The PDK used here is ASAP7 with modified .lib files: the timing, capacitance and power values were changed, while the .lef, .gds and wire RC files are unchanged. All results below are for the modified .lib, and differ from what the original PDK gives.

**config.mk**
```make
export PLATFORM = asap7
export DESIGN_NAME = hamming_enc_engine
export DESIGN_NICKNAME = d
export VERILOG_FILES = /design/src/rtl/hamming_pkg.sv /design/src/rtl/hamming_enc_core.sv /design/src/rtl/hamming_enc_engine.sv
export SDC_FILE = /design/constraint.sdc
export NUM_CORES = 1
export LEC_CHECK = 0
export ABC_AREA = 0
export BC_NLDM_LIB_FILES = /design/modified/asap7sc7p5t_AO_RVT_FF_nldm_211120.lib /design/modified/asap7sc7p5t_INVBUF_RVT_FF_nldm_220122.lib /design/modified/asap7sc7p5t_OA_RVT_FF_nldm_211120.lib /design/modified/asap7sc7p5t_SIMPLE_RVT_FF_nldm_211120.lib /design/modified/asap7sc7p5t_SEQ_RVT_FF_nldm_220123.lib
export BUFFER_PORTS_ARGS = -buffer_cell BUFx2_ASAP7_75t_R
export CAP_MARGIN = 10
export CORE_UTILIZATION = 55
export CORNER = BC
export DETAILED_ROUTE_END_ITERATION = 10
export PLACE_DENSITY_LB_ADDON = 0.25
export REMOVE_ABC_BUFFERS = 1
export SLEW_MARGIN = 0
export SYNTH_ARGS = -nofsm -noshare
export SYNTH_HDL_FRONTEND = slang
export SYNTH_HIERARCHICAL = 1
export SYNTH_MINIMUM_KEEP_SIZE = 0
export SYNTH_SLANG_ARGS = --single-unit
export TNS_END_PERCENT = 10
```
**constraint.sdc**
```tcl
# times in ps, capacitances in fF
create_clock -name clk -period 610 [get_ports clk]
set_input_delay 122 -clock clk [delete_from_list [all_inputs] [get_ports clk]]
set_output_delay 122 -clock clk [all_outputs]
set_load 2 [all_outputs]
```
**src/rtl/hamming_pkg.sv**
```systemverilog
// Shared Hamming SECDED definitions: engine FSM states, widths and the reference encoder.
package hamming_pkg;

    localparam int CW_W  = 16;
    localparam int MSG_W = 11;

    typedef enum logic [2:0] {
        S_IDLE,
        S_RD_LO,
        S_RD_HI,
        S_CAP,
        S_ENC,
        S_WR_LO,
        S_WR_HI,
        S_DONE
    } enc_state_t;

    // Codeword layout puts each parity bit at its Hamming position (1,2,4,8), p0 at bit 0.
    function automatic logic [15:0] hamming_encode(input logic [11:1] d);
        logic p8, p4, p2, p1, p0;
        p8 = ^d[11:5];
        p4 = (^d[11:8]) ^ (^d[4:2]);
        p2 = d[11] ^ d[10] ^ d[7] ^ d[6] ^ d[4] ^ d[3] ^ d[1];
        p1 = d[11] ^ d[9] ^ d[7] ^ d[5] ^ d[4] ^ d[2] ^ d[1];
        p0 = (^d) ^ p8 ^ p4 ^ p2 ^ p1;
        return {d[11:5], p8, d[4:2], p4, d[1], p2, p1, p0};
    endfunction

endpackage

```
**src/rtl/hamming_enc_core.sv**
```systemverilog
// Combinational SECDED encoder: 11-bit message in, 16-bit codeword out.
module hamming_enc_core
    import hamming_pkg::*;
(
    input  logic [MSG_W-1:0] msg,
    output logic [CW_W-1:0]  cw
);

    always_comb begin
        cw = hamming_encode(msg);
    end

endmodule

```
**src/rtl/hamming_enc_engine.sv**
```systemverilog
// Memory-mapped SECDED encoder: reads NUM_MSG messages, writes codewords back.
// Optional message counter output enc_cnt enabled by `define HAMMING_ENC_CNT_EN.
module hamming_enc_engine
    import hamming_pkg::*;
#(
    parameter int NUM_MSG  = 15,
    parameter int SRC_BASE = 0,
    parameter int DST_BASE = 30,
    parameter int ADDR_W   = 8
) (
    input  logic              clk,
    input  logic              reset,
    input  logic              start,
    output logic              done,
    output logic [ADDR_W-1:0] mem_addr,
    input  logic [7:0]        mem_rd_data,
    output logic              mem_wr_en,
    output logic [7:0]        mem_wr_data
`ifdef HAMMING_ENC_CNT_EN
    ,
    output logic [3:0]        enc_cnt
`endif
);

    enc_state_t        state, state_nx;
    logic [3:0]        idx, idx_nx;
    logic [7:0]        lo_q;
    logic [2:0]        hi_q;
    logic [CW_W-1:0]   cw_q, enc_out;
    logic [ADDR_W-1:0] off, addr_nx;
    logic              accept;

    hamming_enc_core u_core (
        .msg (MSG_W'({hi_q, lo_q})),
        .cw  (enc_out)
    );

    always_comb begin
        state_nx = state;
        idx_nx   = idx;
        accept   = 1'b0;
        case (state)
            S_IDLE, S_DONE: begin
                if (start) begin
                    accept   = 1'b1;
                    state_nx = S_RD_LO;
                    idx_nx   = '0;
                end
            end
            S_RD_LO: state_nx = S_RD_HI;
            S_RD_HI: state_nx = S_CAP;
            S_CAP:   state_nx = S_ENC;
            S_ENC:   state_nx = S_WR_LO;
            S_WR_LO: state_nx = S_WR_HI;
            S_WR_HI: begin
                if (idx < 4'(NUM_MSG - 1)) begin
                    state_nx = S_RD_LO;
                    idx_nx   = idx + 4'd1;
                end else begin
                    state_nx = S_DONE;
                end
            end
            default: state_nx = S_IDLE;
        endcase
    end

    // Address is registered from the next state so it is presented for the whole state cycle.
    always_comb begin
        off     = ADDR_W'({idx_nx, 1'b0});
        addr_nx = mem_addr;
        case (state_nx)
            S_RD_LO: addr_nx = ADDR_W'(SRC_BASE) + off;
            S_RD_HI: addr_nx = ADDR_W'(SRC_BASE) + off + ADDR_W'(1);
            S_WR_LO: addr_nx = ADDR_W'(DST_BASE) + off;
            S_WR_HI: addr_nx = ADDR_W'(DST_BASE) + off + ADDR_W'(1);
            default: addr_nx = mem_addr;
        endcase
    end

    // Write strobe decodes from state, so an async reset drops it immediately.
    always_comb begin
        mem_wr_en   = 1'b0;
        mem_wr_data = '0;
        if (state == S_WR_LO) begin
            mem_wr_en   = 1'b1;
            mem_wr_data = cw_q[7:0];
        end else if (state == S_WR_HI) begin
            mem_wr_en   = 1'b1;
            mem_wr_data = cw_q[15:8];
        end
    end

    always_ff @(posedge clk or posedge reset) begin
        if (reset) begin
            state    <= S_IDLE;
            idx      <= '0;
            lo_q     <= '0;
            hi_q     <= '0;
            cw_q     <= '0;
            mem_addr <= '0;
            done     <= 1'b0;
        end else begin
            state    <= state_nx;
            idx      <= idx_nx;
            mem_addr <= addr_nx;
            done     <= (state_nx == S_DONE);
            if (state == S_RD_HI) lo_q <= mem_rd_data;
            if (state == S_CAP)   hi_q <= mem_rd_data[2:0];
            if (state == S_ENC)   cw_q <= enc_out;
        end
    end

`ifdef HAMMING_ENC_CNT_EN
    always_ff @(posedge clk or posedge reset) begin
        if (reset) begin
            enc_cnt <= '0;
        end else if (accept) begin
            enc_cnt <= '0;
        end else if (state == S_WR_HI) begin
            enc_cnt <= enc_cnt + 4'd1;
        end
    end
`endif

endmodule

```
**asap7_excerpts/config.mk**
```make
# From asap7/config.mk (excerpt)
# A value set with ?= is a default, which the design's own settings replace.
export DONT_USE_CELLS          = *x1p*_ASAP7* *xp*_ASAP7*
export DONT_USE_CELLS          += SDF* ICG*
export IO_PLACER_H             ?= M4
export IO_PLACER_V             ?= M5
export PLACE_DENSITY ?= 0.60
export MIN_ROUTING_LAYER       ?= M2
export MIN_CLK_ROUTING_LAYER   ?= M4
export MAX_ROUTING_LAYER       ?= M7
```
**asap7_excerpts/tech.lef**
```lef
# From asap7/lef/asap7_tech_1x_201209.lef (excerpt)
LAYER M1
  TYPE ROUTING ;
  DIRECTION VERTICAL ;
  PITCH 0.036 ;
  WIDTH 0.018 ;
END M1
LAYER M2
  TYPE ROUTING ;
  DIRECTION HORIZONTAL ;
  WIDTH 0.018 ;
  PITCH 0.045 0.036 ;
END M2
LAYER M3
  TYPE ROUTING ;
  DIRECTION VERTICAL ;
  PITCH 0.036 ;
  WIDTH 0.018 ;
END M3
LAYER M4
  TYPE ROUTING ;
  DIRECTION HORIZONTAL ;
  PITCH 0.048 ;
  WIDTH 0.024 ;
END M4
LAYER M5
  TYPE ROUTING ;
  DIRECTION VERTICAL ;
  PITCH 0.048 ;
  WIDTH 0.024 ;
END M5
LAYER M6
  TYPE ROUTING ;
  DIRECTION HORIZONTAL ;
  PITCH 0.064 ;
  WIDTH 0.032 ;
END M6
LAYER M7
  TYPE ROUTING ;
  DIRECTION VERTICAL ;
  PITCH 0.064 ;
  WIDTH 0.032 ;
  TYPE ROUTING ;
  DIRECTION VERTICAL ;
END M7
# From asap7/lef/asap7sc7p5t_28_R_1x_220121a.lef (excerpt)
SITE asap7sc7p5t
  CLASS CORE ;
  SIZE 0.054 BY 0.270 ;
END asap7sc7p5t
```
**asap7_excerpts/setRC.tcl**
```tcl
# From asap7/setRC.tcl (excerpt)
# kohm/um and fF/um, for estimates until the routed wires are extracted.
set_layer_rc -layer M2 -resistance 4.62311E-02 -capacitance 1.84542E-01
set_layer_rc -layer M3 -resistance 3.63251E-02 -capacitance 1.53955E-01
set_layer_rc -layer M4 -resistance 2.03083E-02 -capacitance 1.89434E-01
set_layer_rc -layer M5 -resistance 1.93005E-02 -capacitance 1.71593E-01
set_layer_rc -layer M6 -resistance 1.18619E-02 -capacitance 1.76146E-01
set_layer_rc -layer M7 -resistance 1.25311E-02 -capacitance 1.47030E-01
set_wire_rc -signal -resistance 3.23151E-02 -capacitance 1.73323E-01
set_wire_rc -clock -resistance 5.13971E-02 -capacitance 1.44549E-01
```
**asap7_excerpts/modified/cells.lib**
```liberty
/* modified .lib: these are not the original PDK's values */
/* An excerpt, not the whole library; the values are the modified ones that the flow read. It holds,
   for a selection of cell families, the type with the most instances after synthesis (run 1). Some
   cells of the worst setup path after layout (run 1) are included. Some of that path's arcs have
   their delay table, with only the index points near the path's slews and loads. Of an arc's
   conditions, only those that set its delay on the path are kept. The other tables are samples, cut
   to their first index points. All files have the units and conditions of the first. Everything
   else is left out. */
/* /design/modified/asap7sc7p5t_AO_RVT_FF_nldm_211120.lib (modified) */
library (asap7sc7p5t_AO_RVT_FF_nldm_211120) {
  delay_model : table_lookup;
  capacitive_load_unit (1,ff);
  leakage_power_unit : "1pW";
  time_unit : "1ps";
  voltage_unit : "1V";
  nom_voltage : 0.77;
  lu_table_template (delay_template_7x7_x1) {
    variable_1 : input_net_transition;
    variable_2 : total_output_net_capacitance;
  }
  cell (AO21x1_ASAP7_75t_R) {
    area : 0.08748;
    leakage_power () {
      value : 29.5254;
    }
    pin (Y) {
      direction : output;
      function : "(A1 * A2) + (B)";
      timing () {
        related_pin : "A1";
        timing_sense : positive_unate;
        timing_type : combinational;
        cell_rise (delay_template_7x7_x1) {
          index_1 ("5, 10, 20");
          index_2 ("0.72, 1.44, 2.88");
          values ( \
            "16.3663, 19.3855, 24.7935", \
            "17.5317, 20.5558, 25.9565", \
            "19.4611, 22.5406, 27.9988" \
          );
        }
      }
    }
    pin (A1) {
      direction : input;
      capacitance : 0.81221;
    }
    pin (A2) {
      direction : input;
      capacitance : 0.830767;
    }
    pin (B) {
      direction : input;
      capacitance : 0.831147;
    }
  }
}
/* /design/modified/asap7sc7p5t_INVBUF_RVT_FF_nldm_220122.lib (modified) */
library (asap7sc7p5t_INVBUF_RVT_FF_nldm_211120) {
  lu_table_template (delay_template_7x7_x1) {
    variable_1 : input_net_transition;
    variable_2 : total_output_net_capacitance;
  }
  cell (BUFx2_ASAP7_75t_R) {
    area : 0.0729;
    leakage_power () {
      value : 35.6612;
    }
    pin (Y) {
      direction : output;
      function : "A";
      timing () {
        related_pin : "A";
        timing_sense : positive_unate;
        timing_type : combinational;
        cell_fall (delay_template_7x7_x1) {
          index_1 ("40, 80, 160");
          index_2 ("1.44, 2.88");
          values ( \
            "32.9949, 36.3792", \
            "42.5291, 46.1778", \
            "55.7353, 59.7722" \
          );
        }
      }
    }
    pin (A) {
      direction : input;
      capacitance : 0.68091;
    }
  }
  cell (INVx1_ASAP7_75t_R) {
    area : 0.04374;
    leakage_power () {
      value : 18.2651;
    }
    pin (Y) {
      direction : output;
      function : "!A";
      timing () {
        related_pin : "A";
        timing_sense : negative_unate;
        timing_type : combinational;
        cell_rise (delay_template_7x7_x1) {
          index_1 ("5, 10");
          index_2 ("0.72, 1.44, 2.88");
          values ( \
            "7.51617, 10.3741, 15.9704", \
            "9.65508, 12.8077, 18.3788" \
          );
        }
      }
    }
    pin (A) {
      direction : input;
      capacitance : 0.861482;
    }
  }
}
/* /design/modified/asap7sc7p5t_OA_RVT_FF_nldm_211120.lib (modified) */
library (asap7sc7p5t_OA_RVT_FF_nldm_211120) {
  lu_table_template (delay_template_7x7_x1) {
    variable_1 : input_net_transition;
    variable_2 : total_output_net_capacitance;
  }
  power_lut_template (power_template_7x7_x1) {
    variable_1 : input_transition_time;
    variable_2 : total_output_net_capacitance;
  }
  cell (OA21x2_ASAP7_75t_R) {
    area : 0.10206;
    leakage_power () {
      value : 74.5876;
    }
    pin (Y) {
      direction : output;
      function : "(A1 * B) + (A2 * B)";
      internal_power () {
        related_pin : "B";
        when : "(!A1 * A2)";
        rise_power (power_template_7x7_x1) {
          index_1 ("5, 10");
          index_2 ("1.44, 2.88, 5.76");
          values ( \
            "0.318384, 0.333118, 0.349537", \
            "0.309732, 0.323489, 0.34078" \
          );
        }
      }
    }
    pin (A1) {
      direction : input;
      capacitance : 0.674009;
    }
    pin (A2) {
      direction : input;
      capacitance : 0.706854;
    }
    pin (B) {
      direction : input;
      capacitance : 0.69359;
    }
  }
  cell (OAI22x1_ASAP7_75t_R) {
    area : 0.1458;
    pin (Y) {
      direction : output;
      function : "(!A1 * !A2) + (!B1 * !B2)";
      timing () {
        related_pin : "A2";
        timing_sense : negative_unate;
        timing_type : combinational;
        when : "(!A1 * B1 * !B2)";
        cell_fall (delay_template_7x7_x1) {
          index_1 ("80, 160, 320");
          index_2 ("0.72, 1.44");
          values ( \
            "25.7152, 31.3013", \
            "31.3651, 38.6649", \
            "36.9927, 46.6973" \
          );
        }
      }
    }
    pin (A1) {
      direction : input;
      capacitance : 1.30543;
    }
    pin (A2) {
      direction : input;
      capacitance : 1.45536;
    }
    pin (B1) {
      direction : input;
      capacitance : 1.20379;
    }
    pin (B2) {
      direction : input;
      capacitance : 1.36169;
    }
  }
}
/* /design/modified/asap7sc7p5t_SIMPLE_RVT_FF_nldm_211120.lib (modified) */
library (asap7sc7p5t_SIMPLE_RVT_FF_nldm_250407) {
  lu_table_template (delay_template_7x7) {
    variable_1 : input_net_transition;
    variable_2 : total_output_net_capacitance;
  }
  power_lut_template (power_template_7x7) {
    variable_1 : input_transition_time;
    variable_2 : total_output_net_capacitance;
  }
  cell (AND2x2_ASAP7_75t_R) {
    area : 0.08748;
    cell_leakage_power : 33.8141;
    leakage_power () {
      value : 33.8141;
    }
    pin (Y) {
      direction : output;
      function : "(A * B)";
      timing () {
        related_pin : "A";
        timing_sense : positive_unate;
        timing_type : combinational;
        cell_rise (delay_template_7x7) {
          index_1 ("5, 10, 20");
          index_2 ("1.44, 2.88");
          values ( \
            "18.1782, 21.2908", \
            "19.3915, 22.5012", \
            "21.5569, 24.6831" \
          );
        }
      }
    }
    pin (A) {
      direction : input;
      capacitance : 0.571182;
    }
    pin (B) {
      direction : input;
      capacitance : 0.582781;
    }
  }
  cell (NAND2x1_ASAP7_75t_R) {
    area : 0.08748;
    cell_leakage_power : 32.8603;
    leakage_power () {
      value : 32.8603;
    }
    pin (Y) {
      direction : output;
      function : "(!A) + (!B)";
      timing () {
        related_pin : "B";
        timing_sense : negative_unate;
        timing_type : combinational;
        cell_rise (delay_template_7x7) {
          index_1 ("20, 40, 80");
          index_2 ("5.76, 11.52, 23.04");
          values ( \
            "24.2678, 39.0905, 68.4876", \
            "30.9299, 45.8353, 75.2833", \
            "41.4322, 59.2367, 88.9836" \
          );
        }
      }
      internal_power () {
        related_pin : "B";
        rise_power (power_template_7x7) {
          index_1 ("5, 10, 20");
          index_2 ("0.72, 1.44, 2.88");
          values ( \
            "0.33151, 0.362447, 0.390755", \
            "0.302356, 0.329198, 0.360419", \
            "0.29205, 0.308108, 0.32965" \
          );
        }
      }
    }
    pin (A) {
      direction : input;
      capacitance : 1.3703;
    }
    pin (B) {
      direction : input;
      capacitance : 1.3723;
    }
  }
  cell (NOR2x2_ASAP7_75t_R) {
    area : 0.1458;
    cell_leakage_power : 56.8839;
    leakage_power () {
      value : 56.8839;
    }
    pin (Y) {
      direction : output;
      function : "(!A * !B)";
      timing () {
        related_pin : "B";
        timing_sense : negative_unate;
        timing_type : combinational;
        cell_fall (delay_template_7x7) {
          index_1 ("80, 160");
          index_2 ("2.88, 5.76, 11.52");
          values ( \
            "28.1895, 39.0345, 56.037", \
            "36.4978, 50.6117, 73.1502" \
          );
        }
      }
    }
    pin (A) {
      direction : input;
      capacitance : 1.91856;
    }
    pin (B) {
      direction : input;
      capacitance : 2.02619;
    }
  }
  cell (OR2x2_ASAP7_75t_R) {
    area : 0.08748;
    cell_leakage_power : 49.1275;
    leakage_power () {
      value : 49.1275;
    }
    pin (Y) {
      direction : output;
      function : "(A) + (B)";
      timing () {
        related_pin : "A";
        timing_sense : positive_unate;
        timing_type : combinational;
        cell_rise (delay_template_7x7) {
          index_1 ("5, 10");
          index_2 ("1.44, 2.88");
          values ( \
            "13.141, 15.3079", \
            "14.5768, 16.7381" \
          );
        }
      }
    }
    pin (A) {
      direction : input;
      capacitance : 0.608566;
    }
    pin (B) {
      direction : input;
      capacitance : 0.606365;
    }
  }
  cell (TIEHIx1_ASAP7_75t_R) {
    area : 0.04374;
    cell_leakage_power : 0.371884;
    leakage_power () {
      value : 0.371884;
    }
    pin (H) {
      direction : output;
      function : "1";
    }
  }
  cell (XNOR2x2_ASAP7_75t_R) {
    area : 0.16038;
    cell_leakage_power : 94.1626;
    leakage_power () {
      value : 94.1626;
    }
    pin (Y) {
      direction : output;
      function : "(A * B) + (!A * !B)";
      timing () {
        related_pin : "A";
        timing_sense : non_unate;
        timing_type : combinational;
        cell_rise (delay_template_7x7) {
          index_1 ("5, 10");
          index_2 ("1.44, 2.88");
          values ( \
            "22.1868, 24.6129", \
            "23.423, 25.8549" \
          );
        }
      }
    }
    pin (A) {
      direction : input;
      capacitance : 1.17964;
    }
    pin (B) {
      direction : input;
      capacitance : 1.10563;
    }
  }
}
/* /design/modified/asap7sc7p5t_SEQ_RVT_FF_nldm_220123.lib (modified) */
library (asap7sc7p5t_SEQ_RVT_FF_nldm_220123) {
  lu_table_template (delay_template_7x7) {
    variable_1 : input_net_transition;
    variable_2 : total_output_net_capacitance;
  }
  power_lut_template (passive_power_template_7x1) {
    variable_1 : input_transition_time;
  }
  cell (DFFASRHQNx1_ASAP7_75t_R) {
    area : 0.37908;
    leakage_power () {
      value : 66.7348;
    }
    pin (QN) {
      direction : output;
      function : "IQN";
      timing () {
        related_pin : "CLK";
        timing_sense : non_unate;
        timing_type : rising_edge;
        cell_rise (delay_template_7x7) {
          index_1 ("40, 80");
          index_2 ("5.76, 11.52, 23.04");
          values ( \
            "103.278, 129.822, 179.309", \
            "111.554, 138.113, 187.494" \
          );
        }
      }
    }
    pin (CLK) {
      direction : input;
      capacitance : 0.664161;
      internal_power () {
        when : "(!D * !RESETN * !SETN * !QN)";
        rise_power (passive_power_template_7x1) {
          index_1 ("5, 10, 20");
          values ( \
            "0.50175, 0.49449, 0.487458" \
          );
        }
      }
    }
    pin (D) {
      direction : input;
      capacitance : 0.822926;
    }
    pin (RESETN) {
      direction : input;
      capacitance : 1.05984;
    }
    pin (SETN) {
      direction : input;
      capacitance : 1.53709;
    }
    ff (IQN,IQNN) {
      clear : "!SETN";
      clocked_on : "CLK";
      next_state : "!D";
      preset : "!RESETN";
    }
  }
}
```
Results with the modified .lib:
[Cells and area after synthesis (run 1), for the excerpt's cell types]
Cells by type
  DFFASRHQNx1: number 41, area of all instances 15.542 µm²
  OA21x2: number 31, area of all instances 3.164 µm²
  NAND2x1: number 31, area of all instances 2.712 µm²
  INVx1: number 27, area of all instances 1.181 µm²
  BUFx2: number 17, area of all instances 1.239 µm²
  XNOR2x2: number 14, area of all instances 2.245 µm²
  OAI22x1: number 10, area of all instances 1.458 µm²
  AO21x1: number 8, area of all instances 0.700 µm²
  AND2x2: number 7, area of all instances 0.612 µm²
  OR2x2: number 5, area of all instances 0.437 µm²
  NOR2x2: number 2, area of all instances 0.292 µm²
  TIEHIx1: number 1, area of all instances 0.044 µm²
  types not in the excerpt (24): number 56, area of all instances 7.057 µm²
  all cells: number 250, area of all instances 36.683 µm²

[Cell delays on the worst setup path of the routed design (run 1)]
With extracted wires. A load is pins plus wire; the timer also models wire resistance, so a delay can differ from the table's value at that load.
Start of the path
  path type: register to output
  launch clock arrival: 67.0 ps
Arc by arc
  DFFASRHQNx1: timing arc CLK -> QN, edges rise -> rise, wire delay to the input 0.0 ps, input transition 52.8 ps, fanout 13, load capacitance 12.58 fF, arc delay 136.2 ps, arrival at the output 203.2 ps
  NOR2x2: timing arc B -> Y, edges rise -> fall, wire delay to the input 1.1 ps, input transition 137.5 ps, fanout 6, load capacitance 5.96 fF, arc delay 47.9 ps, arrival at the output 252.2 ps
  NAND2x1: timing arc B -> Y, edges fall -> rise, wire delay to the input 0.5 ps, input transition 61.5 ps, fanout 12, load capacitance 17.32 fF, arc delay 66.1 ps, arrival at the output 318.9 ps
  OAI22x1: timing arc A2 -> Y, edges rise -> fall, wire delay to the input 4.9 ps, input transition 125.9 ps, fanout 1, load capacitance 0.84 fF, arc delay 30.1 ps, arrival at the output 353.9 ps
  BUFx2: timing arc A -> Y, edges fall -> fall, wire delay to the input 0.1 ps, input transition 41.9 ps, fanout 1, load capacitance 2.10 fF, arc delay 34.9 ps, arrival at the output 388.9 ps
At the end point
  arrival: 389.1 ps
  data required time: 488.0 ps
  setup slack: 98.9 ps

Results with the modified .lib:
==> results_dict.tcl, run 1 <==
set metrics [dict create \
    postCtsSetupBuffers 0 \
    antenna_violating_nets_post_route 0 \
    timing.critical_path.required_ps 488 \
    fin_crit_share_pct 83.8 \
    die_height_um 10.2 \
    synth_compound_gate_area_share_pct 21.7 \
    leakagePower_nw 9.29 \
    placed_cells_incl_taps 347 \
    grt_start_max_net_pins 42 \
    fillerInstances 364 \
    postSynthCellCount 250 \
    io_buffer_count 26 \
    power_mw 1.07 \
    cts.root.buffer_cell "BUFx2" \
    timing.critical_path.slowest_cell_delay_ps 136 \
    synthDistinctLibCells 36 \
    drt_first_pass_iters 4 \
    final_cells 355 \
    drt-total-wl_um 540 \
    fin_hold_ws_ps 65.6 \
    syn_to_final_growth_pct 9.86 \
    detailroute.via_count 2131 \
    critical_path_class "flop to output port" \
    initial_core_utilization_pct 57.8 \
    synth-xor-area-share_pct 9.46 \
    cts_repair_resize_count 0 \
    cp_buf_inv_count 1 \
    numClockSinks 41 \
    cp_max_fo 13 \
    setup_viol_count_final 0 \
    fmax_ghz 1.96 \
    critical_path.startpoint_type "flop" \
    latest_clock_arrival_within_the_worst_skew_pair_ps 67 \
    critical_path_data_arrival_time_ps 389 \
    asyncSetResetFlopFracSynth_pct 100 \
    place.gp.congestion 0.558 \
    finalMaxSlewViolations 0 \
    rows 29 \
    m3RoutedLength_um 251 \
    drt_first_iter_violations 85 \
    synth_simple_gate_area_share_pct 16.1 \
    post_synth_instance_area_um2 36.7 \
    largest_family_of_logic_cells_by_synthesized_area "compound AO/OA/AOI/OAI gates" \
    grt.overflow.total 0 \
    die_x_um 10.2 \
    die_area_um2 103 \
    synth_warn 33 \
    htree_levels 2 \
    syn_area_per_cell_um2 0.147 \
    final_design_area_no_fill_um2 40.3 \
    antenna_cells 0 \
    tightest_slew_ps 233 \
    grt_first_pass_wirelength_um 913 \
    worst_hold_path_type "input pin to flop" \
    ys_seq_area_share_pct 42.4 \
    category_of_cells_accounting_for_the_largest_share_of_critical_path_delay "flip-flops" \
    max_cap_violations 0 \
    outcome "complete, no violations" \
    mostFrequentLayoutCells "DFFASRHQNx1, TIEHIx1, NAND2x1, OA21x2, BUFx2" \
    post_drt_via_cell_ratio 6.00 \
    m4_length_um 53 \
    tritoncts_buffer_count 5 \
    grt_util_all_layers_pct 6.98 \
    vdd.ir_drop.worst_mv 5.76 \
    fin_crit_ps 511 \
    end_kind "output port" \
    post_detailed_route_wirelength_per_cell_um 1.52 \
    layout.nets 307 \
    tritoncts "done" \
    detail_route.drc_violations 0 \
    place_area_um2 39.7 \
    multi_input_area_um2 17.4 \
    first_global_vias 2060 \
    synth_seq_cells 41 \
    io-pin-count 29 \
    ff_latch_area_um2 15.5 \
    maxSlewHeadroom_pct 27.2 \
    power_density_nw_per_um2 26500 \
    synthAdderAreaFrac_pct 0 \
    crit_path_cell_trace "NOR2x2 > NAND2x1 > OAI22x1 > BUFx2" \
    hold_buffers 0 \
    final.setup_skew_ps 7.10 \
    clock_path_buffers 2 \
    detailedPlacementHpwl_um 403 \
    coreArea_um2 63.4 \
    cpMaxStageDelayCell "DFFASRHQNx1" \
    rsz0062_at_grt "false" \
    top_layer_used "M5" \
    m2Wirelength_um 213 \
    share_of_post_route_cells_with_drive_strength_above_1_pct 36.7 \
    timing.setup.tns_ps 0 \
    hold_viol_final 0 \
    clkSlewWorstSetupHoldPaths_ps 54 \
    ys_dominant_reg_cell "DFFASRHQNx1" \
]
path summary, 6_finish.rpt:
| path | slack [ps] | end | cells after the start | start |
|---|---|---|---|---|
| worst max-delay path | 99 | mem_wr_data[2] | 4 | state[2] |
| worst min-delay path | 66 | lo_q[3] | 2 | mem_rd_data[3] |
| worst max register to register | 215 | mem_addr[3] | 4 | state[0] |
| worst min register to register | 66 | mem_addr[2] | 1 | mem_addr[2] |
| max in group asynchronous | 466 | cw_q[11] | 2 | reset |
| min in group asynchronous | 86 | idx[0] | 2 | reset |
cell type report:
type	instances	share of cell area, %
flip-flops and latches	41	38.6
clock buffers	5	0.904
tie cells	43	4.67
well taps	58	4.20
repair buffers	26	4.70
inverters	29	3.26
clock inverters	3	0.651
multi-input cells	150	43.1
synth_stat cells (5+ instances only):
cell type,instances,area share (%)
INVx1,27,3.2
DFFASRHQNx1,41,42
BUFx2,17,3.4
XNOR2x2,14,6.1
XNOR2x1,7,3.3
OAI22x1,10,4.0
OR2x2,5,1.2
AO21x1,8,1.9
NAND2x1,31,7.4
OA21x2,31,8.6
BUFx3,7,1.7
AND2x2,7,1.7
logic make-up (layout without fill, tap and decap cells):
kind of cell | after synthesis | in the layout
AO/OA/AOI/OAI | 66 | 66
XOR/XNOR | 21 | 21
buffers and inverters | 57 | 63
flip-flops | 41 | 41
other | 2 | 43
AND/OR/NAND/NOR | 63 | 63
through the flow:
step | utilization (%) | setup slack, ps
final | 63.5 | 98.9
after global placement | 62.6 | 191
after detailed placement | 62.6 | 187
after global routing | 63.5 | 83.4
after floorplan | - | 233
after CTS | 63.5 | 100
routing by layer:
layer  vias up  global-route usage [%]
M1         843                       -
M6           0                       0
M3          98                    12.9
M5           0                    2.98
M7           -                       0
M4          17                    2.10
M2        1173                    16.5
flip-flops by register name, indices dropped and copies added (netlist names):
signal    cells
done          1
idx           4
lo_q          8
state         3
hi_q          3
mem_addr      6
cw_q         16
where the power goes:
| group | switching [mW] | leakage [nW] | internal (mW) |
|---|---|---|---|
| clock network | 0.0459 | 0.199 | 0.0289 |
| registers | 0.0615 | 1.72 | 0.264 |
| logic | 0.239 | 7.38 | 0.428 |
| total | 0.347 | 9.29 | 0.721 |
Power figures use the tool's default switching activity.
==> run 2, diff against run 1 <==
--- a/config.mk
+++ b/config.mk
@@ -5,11 +5,11 @@
 export SDC_FILE = /design/constraint.sdc
 export NUM_CORES = 1
 export LEC_CHECK = 0
-export ABC_AREA = 0
+export ABC_AREA = 1
 export BC_NLDM_LIB_FILES = /design/modified/asap7sc7p5t_AO_RVT_FF_nldm_211120.lib /design/modified/asap7sc7p5t_INVBUF_RVT_FF_nldm_220122.lib /design/modified/asap7sc7p5t_OA_RVT_FF_nldm_211120.lib /design/modified/asap7sc7p5t_SIMPLE_RVT_FF_nldm_211120.lib /design/modified/asap7sc7p5t_SEQ_RVT_FF_nldm_220123.lib
 export BUFFER_PORTS_ARGS = -buffer_cell BUFx2_ASAP7_75t_R
 export CAP_MARGIN = 10
-export CORE_UTILIZATION = 55
+export CORE_UTILIZATION = 53
 export CORNER = BC
 export DETAILED_ROUTE_END_ITERATION = 10
 export PLACE_DENSITY_LB_ADDON = 0.25
==> constraint.sdc (replaced) <==
# times in ps, capacitances in fF
create_clock -name clk -period 449 [get_ports clk]
set_input_delay 89.8 -clock clk [delete_from_list [all_inputs] [get_ports clk]]
set_output_delay 89.8 -clock clk [all_outputs]
set_load 2 [all_outputs]
Results with the modified .lib:
==> run 2 against run 1 <==
  * Worst setup slack lost 84 ps
  * Cell area rose by 1.8%
  * Critical path depth stayed put
  * Via count increased by 5.4%
  * Utilization down 2.2 points
  * Power is 31% higher
  * Critical endpoint is now mem_wr_data[7]
  * Largest cell class unchanged
==> results_dict.tcl, run 2 <==
set metrics [dict create \
    outcome "complete, no violations" \
    grt.overflow.total 0 \
    post_synth_instance_area_um2 36.4 \
    fin_hold_ws_ps 28.2 \
    post-synth-top-area-fraction_pct 42.7 \
    grt_start_max_net_pins 42 \
    synthDistinctLibCells 31 \
    final_design_area_no_fill_um2 41.0 \
    power_switching_share_pct 34.6 \
    mostFrequentLayoutCells "INVx1, DFFASRHQNx1, TIEHIx1" \
    cts_repair_resize_count 0 \
    worstReg2RegEnd "mem_addr[4]" \
    drt_first_pass_iters 4 \
    pwr-share-comb_pct 66.7 \
    reg2reg_setup_slack_ps 72 \
    critical_path.reg2reg.startpoint "state[1]" \
    share_of_total_power_in_the_clock_network_pct 7.2 \
    hold_start "mem_rd_data[4]" \
    largest_register_ff_count 16 \
    share_of_post_route_cells_with_drive_strength_above_1_pct 24.8 \
    tritoncts "done" \
    first_global_vias 2171 \
    final_cells 382 \
    antenna_cells 0 \
    maxSlewHeadroom_pct 26.3 \
    worst_hold_path_type "input pin to flop" \
    worst_hold_path.num_cells 2 \
    critical_path_class "flop to output port" \
    htree_levels 2 \
    setup_viol_count_final 0 \
    fmax_ghz 2.31 \
    postLayoutCoreUtil_pct 61.3 \
    drt_first_iter_violations 75 \
    placed_cells_incl_taps 373 \
    post_drt_via_cell_ratio 5.88 \
    cp_max_fo 16 \
    place_area_um2 40.3 \
    clock_path_buffers 2 \
    top_cells_by_count_synth "INVx1, DFFASRHQNx1, AO21x1" \
    asyncSetResetFlopFracSynth_pct 100 \
    timing.critical_path.slowest_cell_delay_ps 101 \
    detailroute.via_count 2247 \
    die_area_um2 106 \
    detail_route.drc_violations 0 \
    internal_power_component_mw 0.913 \
    end_kind "output port" \
    rsz0062_at_grt "false" \
    synthMostInstantiatedCell "INVx1" \
    syn_area_per_cell_um2 0.137 \
    clkSlewWorstSetupHoldPaths_ps 50 \
    tightest_slew_ps 236 \
    place.gp.congestion 0.519 \
    post_detailed_route_wirelength_per_cell_um 1.45 \
    final.setup_skew_ps 7.90 \
    net-switching-power_mw 0.484 \
    cpMaxStageDelayCell "DFFASRHQNx1" \
    cp_buf_inv_count 2 \
    m2Wirelength_um 232 \
    largestRegisters "cw_q (16), lo_q (8), mem_addr (6)" \
    timing.reg2reg.worst_path_depth 9 \
    hold_viol_final 0 \
    power_mw 1.40 \
    grt_util_all_layers_pct 6.94 \
    tritoncts_buffer_count 5 \
    numClockSinks 41 \
    synth_seq_cells 41 \
    rows 30 \
    synth_warn 33 \
    largest-register "cw_q" \
    antenna_violating_nets_post_route 0 \
    io-pin-count 29 \
    leakagePower_nw 9.22 \
    critical_path_data_arrival_time_ps 344 \
    io_buffer_count 26 \
    max_cap_violations 0 \
    drt-total-wl_um 554 \
    layout.nets 332 \
    final_critical_path_setup_slack_ps 15.2 \
    crit_path_cell_trace "INVx5 > NOR2x1 > AO32x1 > BUFx2" \
    fin_crit_ps 434 \
    fillerInstances 383 \
    die_x_um 10.3 \
    cts.root.buffer_cell "BUFx2" \
    critical_path.startpoint_type "flop" \
    min_to "lo_q[4]" \
    initial_core_utilization_pct 54.4 \
    postSynthCellCount 265 \
    power_density_nw_per_um2 34000 \
    die_height_um 10.3 \
    timing.setup.tns_ps 0 \
    top_layer_used "M5" \
    detailedPlace.worstSlack_ps 61.4 \
    detailedPlacementHpwl_um 413 \
    timing.critical_path.required_ps 359 \
    vdd.ir_drop.worst_mv 7.00 \
    ys_seq_area_share_pct 42.7 \
    post-synth-top-area-cell "DFFASRHQNx1" \
    grt_first_pass_wirelength_um 967 \
    m3RoutedLength_um 252 \
    category_of_cells_accounting_for_the_largest_share_of_critical_path_delay "flip-flops" \
    mostFrequentLayoutCell "INVx1" \
    syn_to_final_growth_pct 12.6 \
    power.sequential.fraction_pct 26.1 \
    coreArea_um2 66.9 \
    finalMaxSlewViolations 0 \
    fin_crit_share_pct 96.6 \
    ys_dominant_reg_cell "DFFASRHQNx1" \
    m4_length_um 51 \
    latest_clock_arrival_within_the_worst_skew_pair_ps 66 \
    synthTopCellsByArea "DFFASRHQNx1, AO21x1, XOR2x2, INVx1, AND3x1" \
]
## run 2: cell types whose count changed after synthesis, sizes merged, moves of 15 or more
cell / change
XOR2: +21
NOR2: +17
AO21: +27
XNOR2: -16
INV: +21
AND3: +15
OA21: -30
## run 2: cell type report
type                       count  area [um2]  area share, %
clock buffer                   7       0.554           1.35
clock inverter                 1      0.0729          0.178
inverter                      50        2.35           5.72
multi-input combinational    149        16.6           40.4
sequential                    41        15.5           37.9
tap                           60        1.75           4.26
tie                           43        1.88           4.58
timing repair buffer          31        2.33           5.68
## run 2: power groups by stage
stage	logic, mW	clock network (mW)	registers (mW)
2_1_floorplan	0.826	0	0.383
4_1_cts	0.934	0.102	0.365
6_report	0.931	0.100	0.364
3_5_place_dp	0.926	0	0.373
5_1_grt	0.961	0.106	0.369
3_3_place_gp	0.921	0	0.373
## run 2: worst reg2reg max path: stages, from the launching register on
cell	delay [ps]
DFFASRHQNx1	101
INVx5	27
NOR2x1	68
BUFx3	54
INVx1	24
AOI21x1	22
NAND2x1	16
XOR2x2	29
NAND2x1	8
NAND2x1	9
## run 2: layer usage
metal / vias up / GRT usage [%]
M7: - / 0
M6: 0 / 0
M5: 0 / 2.49
M4: 18 / 2.40
M3: 123 / 12.1
M2: 1231 / 17.3
M1: 875 / -
## run 2: cells by family (layout without fill, tap and decap cells)
logic type / Yosys count / count (layout) / synth area share, %
AO/OA/AOI/OAI: 56 / 56 / 15.4
XOR/XNOR: 26 / 26 / 11.8
buffers and inverters: 73 / 89 / 11.6
flip-flops: 41 / 41 / 42.7
other: 2 / 43 / 0.240
AND/OR/NAND/NOR: 67 / 67 / 18.2
## run 2: worst max-delay path by stage
| stage | startpoint | to | depth (start not counted) |
|---|---|---|---|
| after CTS | state[1] | mem_wr_data[5] | 4 |
| after global routing | state[1] | mem_wr_data[1] | 4 |
| after detailed placement | state[1] | mem_addr[4] | 9 |
| final | state[1] | mem_wr_data[7] | 4 |
| after floorplan | state[1] | mem_addr[4] | 8 |
| after global placement | state[1] | mem_addr[4] | 9 |
## run 2: repair_timing
item / CTS / global route
endpoints found under the setup margin: 8 / 0
setup buffers: 1 / 0
hold buffers: 0 / 0
==> run 3, diff against run 2 <==
--- a/config.mk
+++ b/config.mk
@@ -9,7 +9,7 @@
 export BC_NLDM_LIB_FILES = /design/modified/asap7sc7p5t_AO_RVT_FF_nldm_211120.lib /design/modified/asap7sc7p5t_INVBUF_RVT_FF_nldm_220122.lib /design/modified/asap7sc7p5t_OA_RVT_FF_nldm_211120.lib /design/modified/asap7sc7p5t_SIMPLE_RVT_FF_nldm_211120.lib /design/modified/asap7sc7p5t_SEQ_RVT_FF_nldm_220123.lib
 export BUFFER_PORTS_ARGS = -buffer_cell BUFx2_ASAP7_75t_R
 export CAP_MARGIN = 10
-export CORE_UTILIZATION = 53
+export CORE_UTILIZATION = 40
 export CORNER = BC
 export DETAILED_ROUTE_END_ITERATION = 10
 export PLACE_DENSITY_LB_ADDON = 0.25
Results with the modified .lib:
==> run 3 against run 2 <==
  * First-iteration DRC count decreased by 40%
  * Flip-flop and latch count unchanged
  * Utilization decreased by 15 points
  * Highest routed layer unchanged
  * Largest power group unchanged
  * Non-clock buffer count unchanged
  * Worst setup slack got worse by 7.0 ps
  * Cell area increased by 0.75%
  * Critical path type unchanged
==> results_dict.tcl, run 3 (same netlist as run 2, synthesis figures left out) <==
set metrics [dict create \
    coreArea_um2 89.8 \
    critical_path.reg2reg.startpoint "state[0]" \
    mostFrequentLayoutCell "INVx1" \
    power_mw 1.40 \
    tritoncts "done" \
    maxSlewHeadroom_pct 25.5 \
    share_of_post_route_cells_with_drive_strength_above_1_pct 24.8 \
    rows 35 \
    clock_path_buffers 2 \
    critical_path_class "flop to output port" \
    antenna_cells 0 \
    numClockSinks 41 \
    hold_start "mem_rd_data[6]" \
    vdd.ir_drop.worst_mv 8.22 \
    timing.critical_path.required_ps 359 \
    drt-total-wl_um 595 \
    max_cap_violations 0 \
    clkSlewWorstSetupHoldPaths_ps 52 \
    fin_crit_share_pct 98.2 \
    io_buffer_count 26 \
    detailedPlace.worstSlack_ps 71.8 \
    detailedPlacementHpwl_um 433 \
    detailroute.via_count 2219 \
    htree_levels 2 \
    tightest_slew_ps 239 \
    critical_path.startpoint_type "flop" \
    min_to "lo_q[6]" \
    reg2reg_setup_slack_ps 81 \
    ff_latch_area_um2 15.5 \
    outcome "complete, no violations" \
    detail_route.drc_violations 0 \
    final.setup_skew_ps 7.71 \
    cp_max_fo 29 \
    end_kind "output port" \
    cts_repair_resize_count 0 \
    power_density_nw_per_um2 33800 \
    leakagePower_nw 9.24 \
    drt_first_iter_violations 45 \
    first_global_vias 2147 \
    grt.overflow.total 0 \
    hold_viol_final 0 \
    fmax_ghz 2.27 \
    place.gp.congestion 0.524 \
    initial_core_utilization_pct 40.6 \
    layout.nets 332 \
    die_area_um2 133 \
    placed_cells_incl_taps 381 \
    die_x_um 11.5 \
    worst_hold_path.num_cells 2 \
    critical_path_data_arrival_time_ps 351 \
    final_design_area_no_fill_um2 41.3 \
    post_drt_via_cell_ratio 5.66 \
    place_area_um2 40.4 \
    hold_buffers 0 \
    post_detailed_route_wirelength_per_cell_um 1.52 \
    worst_hold_path_type "input pin to flop" \
    drt_first_pass_iters 2 \
    antenna_violating_nets_post_route 0 \
    largest-register "cw_q" \
    grt_first_pass_wirelength_um 994 \
    multi_input_area_um2 16.6 \
    final_cells 392 \
    die_height_um 11.5 \
    finalMaxSlewViolations 0 \
    fin_crit_ps 441 \
    worstReg2RegEnd "mem_addr[4]" \
    postLayoutCoreUtil_pct 46.0 \
    grt_util_all_layers_pct 5.70 \
    largest_register_ff_count 16 \
    cts.root.buffer_cell "BUFx2" \
    syn_to_final_growth_pct 13.5 \
    grt_start_max_net_pins 42 \
    timing.reg2reg.worst_path_depth 9 \
    io-pin-count 29 \
    largestRegisters "cw_q (16), lo_q (8), mem_addr (6)" \
    setup_viol_count_final 0 \
    mostFrequentLayoutCells "INVx1, DFFASRHQNx1, TIEHIx1" \
    final_critical_path_setup_slack_ps 8.23 \
    latest_clock_arrival_within_the_worst_skew_pair_ps 66 \
    fillerInstances 495 \
    tritoncts_buffer_count 5 \
]
-- run 3: layer usage --
| metal | vias to the layer above | GRT usage (%) | routed length [um] |
|---|---|---|---|
| M1 | 877 | - | - |
| M2 | 1250 | 13.9 | 257 |
| M3 | 74 | 10.7 | 283 |
| M4 | 18 | 1.81 | 38 |
| M5 | 0 | 1.66 | 16 |
| M6 | 0 | 0 | 0 |
| M7 | - | 0 | 0 |
-- run 3: worst max path at each step --
stage | end | slack [ps] | depth (start not counted) | startpoint
floorplan | mem_addr[4] | 45 | 8 | state[1]
global placement | mem_wr_data[7] | 74 | 5 | state[1]
detailed placement | mem_wr_data[7] | 72 | 5 | state[1]
CTS | mem_wr_data[7] | 6 | 4 | state[2]
global route | mem_wr_data[7] | -6 | 5 | state[1]
finish | mem_wr_data[3] | 8 | 5 | state[1]
-- run 3: final cells by class --
class | instances | area share (%)
clock buffer | 6 | 1.16
clock inverter | 2 | 0.388
inverter | 50 | 5.68
multi-input combinational | 149 | 40.1
sequential | 41 | 37.6
tap | 70 | 4.94
tie | 43 | 4.55
timing repair buffer | 31 | 5.64
-- run 3: where the power goes --
part	total [mW]	leakage, nW	internal, mW	switching [mW]
clock network	0.103	0.189	0.0438	0.0592
logic	0.930	7.46	0.545	0.385
registers	0.367	1.59	0.323	0.0436
total	1.40	9.24	0.912	0.487
-- run 3: per-stage QoR --
step | setup TNS, ps | hold WS (ps)
6_report | 0 | 27.8
5_1_grt | -12.0 | 23.8
4_1_cts | 0 | 27.2
3_5_place_dp | 0 | 67.3
3_3_place_gp | 0 | 66.6
2_1_floorplan | 0 | 64.4
-- run 3: critical path: stages, from the launching register on --
cell and delay (ps):
DFFASRHQNx1 103, INVx5 27, NOR2x1 19, BUFx3 50, AO32x1 49, BUFx2 25
-- run 3: timing repair --
action / in CTS / in global routing
setup buffers: 1 / 2
pin swaps: 0 / 0
setup endpoints to repair: 8 / 7
